File: src/rtl/data_memory_debug_arbiter.sv
// rtl/data_memory_debug_arbiter.sv - data RAM owner shared by the MEM stage and a debug burst-dump engine
// The pipeline drives the RAM directly only while idle; a burst walks base..base+len-1 one word per handshake.
module data_memory_debug_arbiter #(
  parameter int Addr_B  = 10,
  parameter int Width_B = 32,
  parameter int Len_B   = 10
) (
  input  logic               clk,
  input  logic               reset,
  input  logic               pipeMemRead,
  input  logic               pipeMemWrite,
  input  logic [Addr_B-1:0]  pipeAddress,
  input  logic [Width_B-1:0] pipeWriteData,
  output logic [Width_B-1:0] pipeReadData,
  output logic               pipeStall,
  input  logic               dbgStart,
  input  logic [Addr_B-1:0]  dbgBaseAddr,
  input  logic [Len_B-1:0]   dbgLength,
  output logic [Width_B-1:0] dbgData,
  output logic               dbgDataValid,
  input  logic               dbgDataReady,
  output logic               dbgBusy,
  output logic               dbgDone,
  output logic               memWriteEnable,
  output logic [Addr_B-1:0]  memAddress,
  output logic [Width_B-1:0] memWriteData,
  input  logic [Width_B-1:0] memReadData
);

  typedef enum logic [2:0] {IDLE, ISSUE, CAPTURE, OUT, DONE} state_t;

  state_t            state;
  logic [Addr_B-1:0] base;
  logic [Len_B-1:0]  length;
  logic [Len_B-1:0]  count;
  logic              idle;
  logic              lastWord;

  assign idle     = (state == IDLE);
  assign lastWord = (count == length - Len_B'(1));

  always_ff @(posedge clk or negedge reset) begin
    if (!reset) begin
      state        <= IDLE;
      base         <= '0;
      length       <= '0;
      count        <= '0;
      dbgData      <= '0;
      dbgDataValid <= 1'b0;
      dbgBusy      <= 1'b0;
      dbgDone      <= 1'b0;
    end else begin
      case (state)
        IDLE: begin
          if (dbgStart) begin
            base    <= dbgBaseAddr;
            length  <= dbgLength;
            count   <= '0;
            dbgBusy <= (dbgLength != '0);
            dbgDone <= (dbgLength == '0);
            state   <= (dbgLength == '0) ? DONE : ISSUE;
          end
        end
        ISSUE: state <= CAPTURE;
        CAPTURE: begin
          dbgData      <= memReadData;
          dbgDataValid <= 1'b1;
          state        <= OUT;
        end
        OUT: begin
          // Address stays parked on the current word until the consumer takes it
          if (dbgDataReady) begin
            dbgDataValid <= 1'b0;
            count        <= count + Len_B'(1);
            if (lastWord) begin
              dbgBusy <= 1'b0;
              dbgDone <= 1'b1;
              state   <= DONE;
            end else begin
              state <= ISSUE;
            end
          end
        end
        DONE: begin
          dbgDone <= 1'b0;
          state   <= IDLE;
        end
        default: state <= IDLE;
      endcase
    end
  end

  // Read wins over write when the MEM stage asserts both
  always_comb begin
    memAddress     = base + Addr_B'(count);
    memWriteData   = pipeWriteData;
    memWriteEnable = 1'b0;
    if (idle) begin
      memAddress     = pipeAddress;
      memWriteEnable = pipeMemWrite & ~pipeMemRead;
    end
  end

  assign pipeStall    = ~idle & (pipeMemRead | pipeMemWrite);
  assign pipeReadData = memReadData;

endmodule

File: config.mk
export PLATFORM = asap7
export DESIGN_NAME = data_memory_debug_arbiter
export DESIGN_NICKNAME = d
export VERILOG_FILES = /design/src/rtl/data_memory_debug_arbiter.sv
export SDC_FILE = /design/constraint.sdc
export NUM_CORES = 1
export LEC_CHECK = 0
export BUFFER_PORTS_ARGS = -buffer_cell BUFx2_ASAP7_75t_R
export CAP_MARGIN = 20
export CORE_ASPECT_RATIO = 1.75
export CORE_MARGIN = 2
export CORE_UTILIZATION = 35
export CORNER = TC
export DETAILED_ROUTE_END_ITERATION = 7
export GPL_ROUTABILITY_DRIVEN = 0
export GPL_TIMING_DRIVEN = 0
export REMOVE_ABC_BUFFERS = 1
export SYNTH_ARGS = -nofsm -noshare
export SYNTH_HDL_FRONTEND = slang
export SYNTH_SLANG_ARGS = --single-unit
File: constraint.sdc
# times in ps, capacitances in fF
create_clock -name clk -period 360 [get_ports clk]
set_input_delay 72 -clock clk [delete_from_list [all_inputs] [get_ports clk]]
set_output_delay 72 -clock clk [all_outputs]
set_load 5 [all_outputs]
==> summary.md, run 1 <==
| Metric | Value |
|---|---|
| Grt M2 use | 9.70% |
| DRC | 0 |
| CP required | 288 ps |
| Placed Instance Area | 76.1 um2 |
| Register area share after synthesis | 39.7% |
| Synth warn | 1 |
| R2R setup slack | 8 ps |
| Least-Margin Pin Slew | 207 ps |
| Worst-path fanout max | 2 |
| Final worst setup slack | -95.2 ps |
| M3 WL post-DR | 697 um |
| LEAKAGE | 0.0550 uW |
| Number of vias per cell | 5.91 |
| Fin crit share | 126% |
| Crit path kind | reg -> out |
| Wire per inst | 2.00 um |
| Reg2Reg Depth | 5 |
| Failing checks | setup timing |
| Die Ht | 22.0 um |
| Worst-Skew Late Latency | 63 ps |
| Outcome | finished with violations |
| Yosys cell types | 36 |
| Nets | 759 |
| Peak supply drop | 12.2 mV |
| IO Pins | 211 |
| CTS sink cnt | 68 |
| Aggregate global routing overflow | 0 |
| Main flop type after synthesis | DFFASRHQNx1 |
| Number of diodes | 0 |
| Final core utilization | 44.7% |
| Largest net degree at the start of global routing | 69 |
| Buffers on Ports | 146 |
| M4 Use GR | 4.87% |
| Arrival time worst endpoint | 383 ps |
| Gr busiest metal | M3 |
| Avg Cell Area, Syn | 0.131 um2 |
| Fill cells | 972 |
| Unrepaired setup endpoints after global routing | true |
| Post-DP HPWL | 1.28 mm |
| Hold WS | 15.9 ps |
| Area of the multi-input gates | 30.2 um2 |
| Gr usage total | 5.97% |
| Mapped cell area | 65.0 um2 |
| M2 Routed Length | 493 um |
| # rows | 66 |
| Slew Viols, Final | 0 |
| HP Class | in -> async |
| Clk buf depth | 2 |
| CTS Hold Bufs | 0 |
| Total CTS buffers | 9 |
| Final WL | 1.59 mm |
| Setup Skew | 4.14 ps |
| M4 Wirelength | 242 um |
| Worst slew margin | 35.2% |
| TritonCTS clock tree | done |
| Worst R2R Start | state[2] |
| Grt M3 use | 11.1% |
| Design area | 81.3 um2 |
| Root Buffer | BUFx4 |
| Pwr dens | 23,200 mW/mm2 |
| Max frequency | 2200 MHz |
| DIE AREA | 315 um2 |
| Drt pass-1 iters | 4 |
| Startpoint types | register |
| Final Hold Fails | 0 |
| Share of layout cells above drive strength 1 | 41.0% |
| Starting density of the core | 35.7% |
| Vias in the first global route | 4,636 |
| Area grow syn2layout | 25.0% |
| H-tree Lvls | 3 |
| Total number of vias | 4,695 |
| Width of the die | 14.3 um |
| Worst flop-to-flop path endpoint | dbgBusy |
| Clock-pin slew on the worst setup and hold paths | 23 ps |
| FF/Latch Area | 25.8 um2 |
| Worst Setup End Kind | output pin |
| Total core area | 182 um2 |
| Minimum clock period | 455 ps |
| 1st-iter DRT viols | 85 |
| Cells after synthesis | 495 |
| Max cap viols | 0 |
| Detail Route Antenna Nets | 0 |
| Final setup fails | 8 |
| #FFs+latches synth | 68 |
| Async SR Flop Fraction | 100% |
| Global-route wire length before repair | 2.39 mm |
[logic make-up (layout without fill, tap and decap cells)]
group           count (synthesis)  after routing  synth area share (%)
compound gates                105            105                  16.3
flops                          68             68                  39.7
simple gates                  140            141                  20.5
other cells                     1             68                0.0673
fa+ha+maj                       6              6                  1.32
buf+inv                       143            243                  14.2
xor+xnor                       32             32                  7.94
[routing by layer]
layer | vias to the layer above | share of wire [%]
M6 | 8 | 2.1
M7 | - | 0
M5 | 42 | 7.8
M2 | 2435 | 31
M3 | 300 | 44
M4 | 104 | 15
M1 | 1806 | -
[where the power goes]
| group | leakage [uW] | internal (uW) | switching [uW] |
|---|---|---|---|
| logic | 0.0412 | 620 | 605 |
| registers | 0.0116 | 374 | 122 |
| clock network | 0.00219 | 76.5 | 84.2 |
| total | 0.0550 | 1070 | 812 |
[final cells by class]
type,instances,share of cell area (%)
Clock buffer,12,1.72
Tie cell,68,3.66
Multi-Input combinational cell,284,37.2
Inverter,51,2.76
Tap cell,132,4.74
Clock inverter,4,0.449
Sequential cell,68,31.7
Timing Repair Buffer,176,17.7
[cells in the mapped netlist (2+ instances only)]
cell type	n	area [um2]
AND2x2	9	0.787
BUFx6f	3	0.437
XOR2x2	10	1.60
OR3x1	11	0.962
AOI21x1	2	0.233
INVx1	51	2.23
AO221x1	4	0.583
AND5x2	2	0.583
OA211x2	9	1.05
OA21x2	11	1.12
MAJx2	5	0.656
OR2x2	8	0.700
OAI21x1	3	0.350
NAND2x1	12	1.05
BUFx2	82	5.98
AO21x1	68	5.95
NOR2x1	66	5.77
AND4x1	6	0.612
XNOR2x2	20	3.21
BUFx3	7	0.612
AOI211x1	4	0.700
OR4x1	10	1.02
NAND3x1	3	0.481
AND3x1	8	0.700
XNOR2x1	2	0.350
OR5x1	2	0.233
DFFASRHQNx1	68	25.8
[through the flow]
stage	power (uW)	worst slack, ps	std cells	TNS (ps)
floorplan	1390	-80.9	470	-1837
global placement	1620	-117	748	-3674
detailed placement	1630	-76.4	752	-577
CTS	1840	-105	778	-574
global route	1960	-110	795	-643
finish	1880	-95.2	795	-523
[worst max-delay path by stage]
stage	start	to	slack [ps]	cells past startpoint
global route	count[0]	memAddress[8]	-110	9
global placement	state[1]	state[0]	-117	4
finish	count[0]	memAddress[8]	-95	9
detailed placement	count[0]	memAddress[8]	-76	9
CTS	count[0]	memAddress[8]	-105	9
floorplan	state[1]	state[0]	-81	4
[sequential cells by signal, indices dropped and copies added (netlist names)]
register / flops
dbgBusy: 1
state: 3
dbgDone: 1
count: 10
length: 10
dbgDataValid: 1
dbgData: 32
base: 10
[layout by cell type (no fill, tap or decap), types with 2 or more instances in the layout]
cell / netlist / final
AOI21x1: 2 / 2
BUFx2: 82 / 138
AO221x1: 4 / 4
NAND2x1: 12 / 12
NOR2x1: 66 / 66
OA21x2: 11 / 11
BUFx3: 7 / 28
TIEHIx1: 1 / 68
OR3x1: 11 / 11
BUFx10: 0 / 4
MAJx2: 5 / 5
DFFASRHQNx1: 68 / 68
INVx5: 0 / 2
AND2x2: 9 / 8
OA211x2: 9 / 9
XOR2x2: 10 / 10
INVx1: 51 / 50
OR4x1: 10 / 10
BUFx6f: 3 / 6
AND2x4: 1 / 2
OR2x2: 8 / 8
AND4x1: 6 / 6
OR5x1: 2 / 2
OAI21x1: 3 / 3
AOI211x1: 4 / 4
AND5x2: 2 / 2
AND3x1: 8 / 7
AO21x1: 68 / 68
NAND3x1: 3 / 3
XNOR2x2: 20 / 20
BUFx4: 0 / 9
XNOR2x1: 2 / 2
[what timing repair did]
item	in CTS	in global routing
pin swaps	2	13
resized for setup	11	11
cloned	0	1
setup buffers	10	14
endpoints found under the setup margin	36	10
[worst max-delay path, stage by stage (launching register included)]
cell	delay, ps
DFFASRHQNx1	68
NOR2x1	20
FAx1	27
MAJx2	34
AO21x1	24
OA211x2	39
OR3x1	33
AND4x1	20
AO221x1	30
BUFx3	24
No activity file was read; power rests on OpenSTA's default activity.
==> run 2, diff against run 1 <==
Settings changed: CORE_UTILIZATION 35 to 45, CTS_CLUSTER_DIAMETER set to 50, PLACE_DENSITY set to 0.78.
==> summary.md, run 2 (synthesized netlist as in run 1, its figures left out) <==
| Metric | Value |
|---|---|
| Worst flop-to-flop path endpoint | count[9] |
| Share of layout cells above drive strength 1 | 40.0% |
| P_sw | 801 uW |
| Worst slew margin | 65.2% |
| Peak supply drop | 7.36 mV |
| Area of the multi-input gates | 30.2 um2 |
| M4 Wirelength | 251 um |
| Crit path kind | reg -> out |
| Starting density of the core | 46.0% |
| Total CTS buffers | 9 |
| Unrepaired setup endpoints after global routing | true |
| Flip-flop count of the largest register after layout | 32 |
| CP max stage delay | 69 ps |
| Internal Power | 1030 uW |
| Arrival time worst endpoint | 387 ps |
| Global-route wire length before repair | 2.35 mm |
| Pwr dens | 22,900 mW/mm2 |
| CP required | 288 ps |
| Power share of the clock group | 8.1% |
| M4 Use GR | 5.84% |
| Number of diodes | 0 |
| DIE AREA | 260 um2 |
| 1st-iter DRT viols | 97 |
| Gr usage total | 7.14% |
| Final core utilization | 56.5% |
| Slew Viols, Final | 0 |
| Buffers on Ports | 146 |
| FF/Latch Area | 25.8 um2 |
| M3 WL post-DR | 677 um |
| Aggregate global routing overflow | 0 |
| DRC | 0 |
| Worst-path fanout max | 2 |
| Fin crit share | 128% |
| IO Pins | 211 |
| Final WL | 1.55 mm |
| HP Class | in -> async |
| Total core area | 141 um2 |
| Failing checks | setup timing |
| CTS Hold Bufs | 0 |
| CP bufs+invs | 1 |
| Most frequent cells in the layout | 142 x BUFx2, 68 x AO21x1, 68 x DFFASRHQNx1, 68 x TIEHIx1, 66 x NOR2x1 |
| Max frequency | 2180 MHz |
| Largest net degree at the start of global routing | 69 |
| R2R setup slack | 20 ps |
| Final Power | 1830 uW |
| CTS sink cnt | 68 |
| Crit-path slowest cell | DFFASRHQNx1 |
| Comb pwr share | 64.7% |
| Width of the die | 13.1 um |
| Setup tns final | -546 ps |
| Commonest non-fill, non-tap cell in the layout | BUFx2 |
| Largest Register | dbgData |
| Setup Skew | 3.86 ps |
| Worst Setup End Kind | output pin |
| Wire per inst | 2.01 um |
| Die Ht | 19.9 um |
| H-tree Lvls | 3 |
| Critical path, cell by cell | NOR2x1, FAx1, MAJx2, AO21x1, OA211x2, OR3x1, AND4x1, AO221x1, BUFx3 |
| Clk buf depth | 2 |
| Final worst setup slack | -99.5 ps |
| Minimum clock period | 459 ps |
| Worst R2R Start | state[2] |
| Post-DP HPWL | 1.25 mm |
| Total number of vias | 4,700 |
| # rows | 58 |
| Final setup fails | 8 |
| Critical path's top delay family | compound AO/OA/AOI/OAI gates |
| Switching Share | 43.8% |
| Worst-Skew Late Latency | 62 ps |
| TritonCTS clock tree | done |
| M2 Routed Length | 466 um |
| Area grow syn2layout | 22.7% |
| Seq pwr share | 27.2% |
| Final Hold Fails | 0 |
| Drt pass-1 iters | 4 |
| Outcome | finished with violations |
| Startpoint types | register |
| Clock-pin slew on the worst setup and hold paths | 26 ps |
| Number of vias per cell | 6.11 |
| Grt M3 use | 12.9% |
| Gr busiest metal | M3 |
| Least-Margin Pin Slew | 111 ps |
| Reg2Reg Depth | 6 |
| LEAKAGE | 0.0537 uW |
| Fill cells | 718 |
| Grt M2 use | 12.9% |
| Vias in the first global route | 4,537 |
| Detail Route Antenna Nets | 0 |
| Root Buffer | BUFx4 |
| Nets | 750 |
| Max cap viols | 0 |
==> run 2: cell count changes in the layout (fill, tap and decap cells not counted) <==
cell	previous run	this run
INVx1	50	51
INVx2	1	0
BUFx12f	1	0
BUFx3	28	16
BUFx10	4	5
BUFx2	138	142
BUFx16f	1	2
INVx3	1	2
BUFx6f	6	2
==> run 2: worst max-delay path by stage <==
| stage | start | endpoint | slack [ps] | depth (start not counted) |
|---|---|---|---|---|
| CTS | count[0] | memAddress[8] | -100 | 9 |
| floorplan | state[1] | state[0] | -81 | 4 |
| global placement | state[1] | state[0] | -117 | 4 |
| detailed placement | count[0] | memAddress[8] | -72 | 9 |
| global route | count[0] | memAddress[8] | -114 | 9 |
| finish | count[0] | memAddress[8] | -99 | 9 |
==> run 2: metal layers <==
metal,vias up,part of all wire (%)
M5,26,8.0
M4,118,16
M1,1786,-
M2,2434,30
M7,-,0
M6,2,1.8
M3,334,44
==> run 2: through the flow <==
step           setup slack, ps  std cells  hold WS, ps  cell area, um2
2_1_floorplan            -80.9        470         50.8            60.9
3_3_place_gp              -117        732         70.5            74.9
3_5_place_dp             -72.0        736         70.8            75.7
4_1_cts                  -99.7        761         25.7            78.5
5_1_grt                   -114        769         6.34            79.8
6_report                 -99.5        769         8.46            79.8
==> run 2: power groups by stage <==
stage / clock (uW) / sequential [uW] / combinational, uW
3_3_place_gp: 0 / 522 / 1080
3_5_place_dp: 0 / 526 / 1110
6_report: 148 / 497 / 1180
2_1_floorplan: 0 / 506 / 882
4_1_cts: 149 / 499 / 1180
5_1_grt: 157 / 508 / 1240
==> run 2: worst register-to-register path, delay by kind of cell, from the launching register on <==
kind	cells	stage delay, ps
buf+inv	1	36
simple gates	4	171
flops	1	88
xor+xnor	1	26
==> run 2: final cells by class <==
cell class                 count  area share, %
clock buffer                  10           1.41
clock inverter                 5          0.548
inverter                      51           2.80
multi-input combinational    284           37.9
sequential                    68           32.3
tap                          116           4.24
tie                           68           3.73
timing repair buffer         167           17.1
==> run 2: what timing repair did <==
| action | 4_1_cts | 5_1_grt |
|---|---|---|
| pin swaps | 4 | 4 |
| resized for setup | 11 | 2 |
| cloned | 0 | 1 |
| setup buffers | 10 | 6 |
| setup endpoints to repair | 35 | 10 |
==> run 3, diff against run 2 <==
Settings changed: CELL_PAD_IN_SITES_DETAIL_PLACEMENT set to 1, CELL_PAD_IN_SITES_GLOBAL_PLACEMENT set to 1, CORE_UTILIZATION 45 to 34, PLACE_DENSITY 0.78 to not set, PLACE_DENSITY_LB_ADDON set to 0.1.
==> summary.md, run 3 (synthesized netlist as in run 1, its figures left out) <==
| Metric | Value |
|---|---|
| Comb pwr share | 65.3% |
| Setup Skew | 4.01 ps |
| Least-Margin Pin Slew | 223 ps |
| Critical path's top delay family | compound AO/OA/AOI/OAI gates |
| Global-route wire length before repair | 2.52 mm |
| Unrepaired setup endpoints after global routing | true |
| Clock-pin slew on the worst setup and hold paths | 22 ps |
| Width of the die | 14.5 um |
| Buffers on Ports | 146 |
| CP max stage delay | 70 ps |
| Max cap viols | 0 |
| Outcome | finished with violations |
| Minimum clock period | 461 ps |
| Peak supply drop | 8.21 mV |
| CP bufs+invs | 1 |
| Drt pass-1 iters | 4 |
| CTS sink cnt | 68 |
| Root Buffer | BUFx4 |
| Fill cells | 1,279 |
| Critical path, cell by cell | NOR2x1, FAx1, MAJx2, AO21x1, OA211x2, OR3x1, AND4x1, AO221x1, BUFx3 |
| Crit-path slowest cell | DFFASRHQNx1 |
| Crit path kind | reg -> out |
| HP Class | in -> async |
| Largest net degree at the start of global routing | 69 |
| Commonest non-fill, non-tap cell in the layout | BUFx2 |
| Worst Setup End Kind | output pin |
| Final WL | 1.69 mm |
| Area grow syn2layout | 23.9% |
| Vias in the first global route | 4,691 |
| Die Ht | 22.3 um |
| Internal Power | 1050 uW |
| 1st-iter DRT viols | 101 |
| Total CTS buffers | 9 |
| Max frequency | 2170 MHz |
| Number of vias per cell | 5.88 |
| Fin crit share | 128% |
| Largest Register | dbgData |
| Failing checks | setup timing |
| Clk buf depth | 2 |
| Starting density of the core | 34.7% |
| Post-DP HPWL | 1.34 mm |
| Post-place setup slack | -81.7 ps |
| P_sw | 810 uW |
| Arrival time worst endpoint | 389 ps |
| Total number of vias | 4,643 |
| H-tree Lvls | 3 |
| Gr usage total | 6.21% |
| Wire per inst | 2.14 um |
| Nets | 752 |
| DIE AREA | 322 um2 |
| Startpoint types | register |
| Switching Share | 43.6% |
| Share of layout cells above drive strength 1 | 40.4% |
| Total core area | 188 um2 |
| IO Pins | 211 |
| TritonCTS clock tree | done |
| Worst setup path start | count[0] |
| Number of diodes | 0 |
| DRC | 0 |
| Slew Viols, Final | 0 |
| # rows | 67 |
| Detail Route Antenna Nets | 0 |
| Flip-flop count of the largest register after layout | 32 |
| Final worst setup slack | -101 ps |
| FF/Latch Area | 25.8 um2 |
| Seq pwr share | 26.5% |
| Pwr dens | 23,100 mW/mm2 |
| Worst R2R Start | state[1] |
| Worst-Skew Late Latency | 65 ps |
| Final setup fails | 8 |
| Area of the multi-input gates | 30.1 um2 |
| Worst slew margin | 30.2% |
| LEAKAGE | 0.0538 uW |
| Most frequent cells in the layout | 137 x BUFx2, 68 x AO21x1, 68 x DFFASRHQNx1, 68 x TIEHIx1, 66 x NOR2x1 |
| Setup tns final | -517 ps |
| CP required | 288 ps |
| Final Hold Fails | 0 |
| Worst-path fanout max | 2 |
| Power share of the clock group | 8.1% |
| Aggregate global routing overflow | 0 |
## run 3: changes by cell type in the layout (fill, tap and decap cells not counted), sizes merged
| cell | change |
|---|---|
| BUF | +4 |
| NAND2 | -1 |
## run 3: routing by layer
metal	global-route usage, %	routed length, um
M3	11.2	733
M5	2.89	111
M4	5.46	259
M6	1.13	31
M2	10.7	555
M7	0	0
## run 3: cell type report
class                      count  area share, %
clock buffer                  11           1.48
multi-input combinational    283           37.4
clock inverter                 5          0.525
tie                           68           3.69
timing repair buffer         170           17.3
tap                          134           4.85
sequential                    68           32.0
inverter                      51           2.77
## run 3: worst reg2reg max path, stage by stage, from the launching register on
cell         delay, ps
DFFASRHQNx1         72
BUFx3               33
INVx1               14
AND3x1              73
BUFx6f              43
BUFx10              36
BUFx10              32
NOR2x1              15
AO21x1              23
## run 3: path summary, 6_finish.rpt
kind | endpoint | slack, ps | depth (start not counted)
setup / recovery | memAddress[8] | -101 | 9
hold / removal | base[0] | 17 | 1
setup reg to reg | dbgData[1] | 15 | 8
hold reg to reg | dbgDataValid | 70 | 2
max in group asynchronous | base[9] | 232 | 3
min in group clk | dbgData[22] | 26 | 2
## run 3: stage by stage
stage,power [uW],instance area [um2],hold slack (ps),utilization (%),std cells
after floorplan,1390,60.9,50.8,-,470
after global placement,1620,75.5,70.2,40.2,750
after detailed placement,1640,76.2,70.2,40.6,754
after CTS,1870,79.7,22.6,42.5,784
after global routing,1940,80.5,13.6,42.9,790
final,1860,80.5,16.7,42.9,790
## run 3: power groups by stage
| stage | Combinational, uW | Sequential (uW) | Clock (uW) |
|---|---|---|---|
| 6_report | 1210 | 493 | 151 |
| 3_5_place_dp | 1110 | 528 | 0 |
| 5_1_grt | 1270 | 505 | 163 |
| 4_1_cts | 1220 | 498 | 156 |
| 3_3_place_gp | 1100 | 525 | 0 |
| 2_1_floorplan | 882 | 506 | 0 |
## run 3: timing repair
item | CTS | global route
pin swaps | 11 | 15
gates cloned | 0 | 0
resized for setup | 21 | 2
setup buffers | 14 | 7
hold buffers | 0 | 0
setup endpoints to repair | 36 | 12
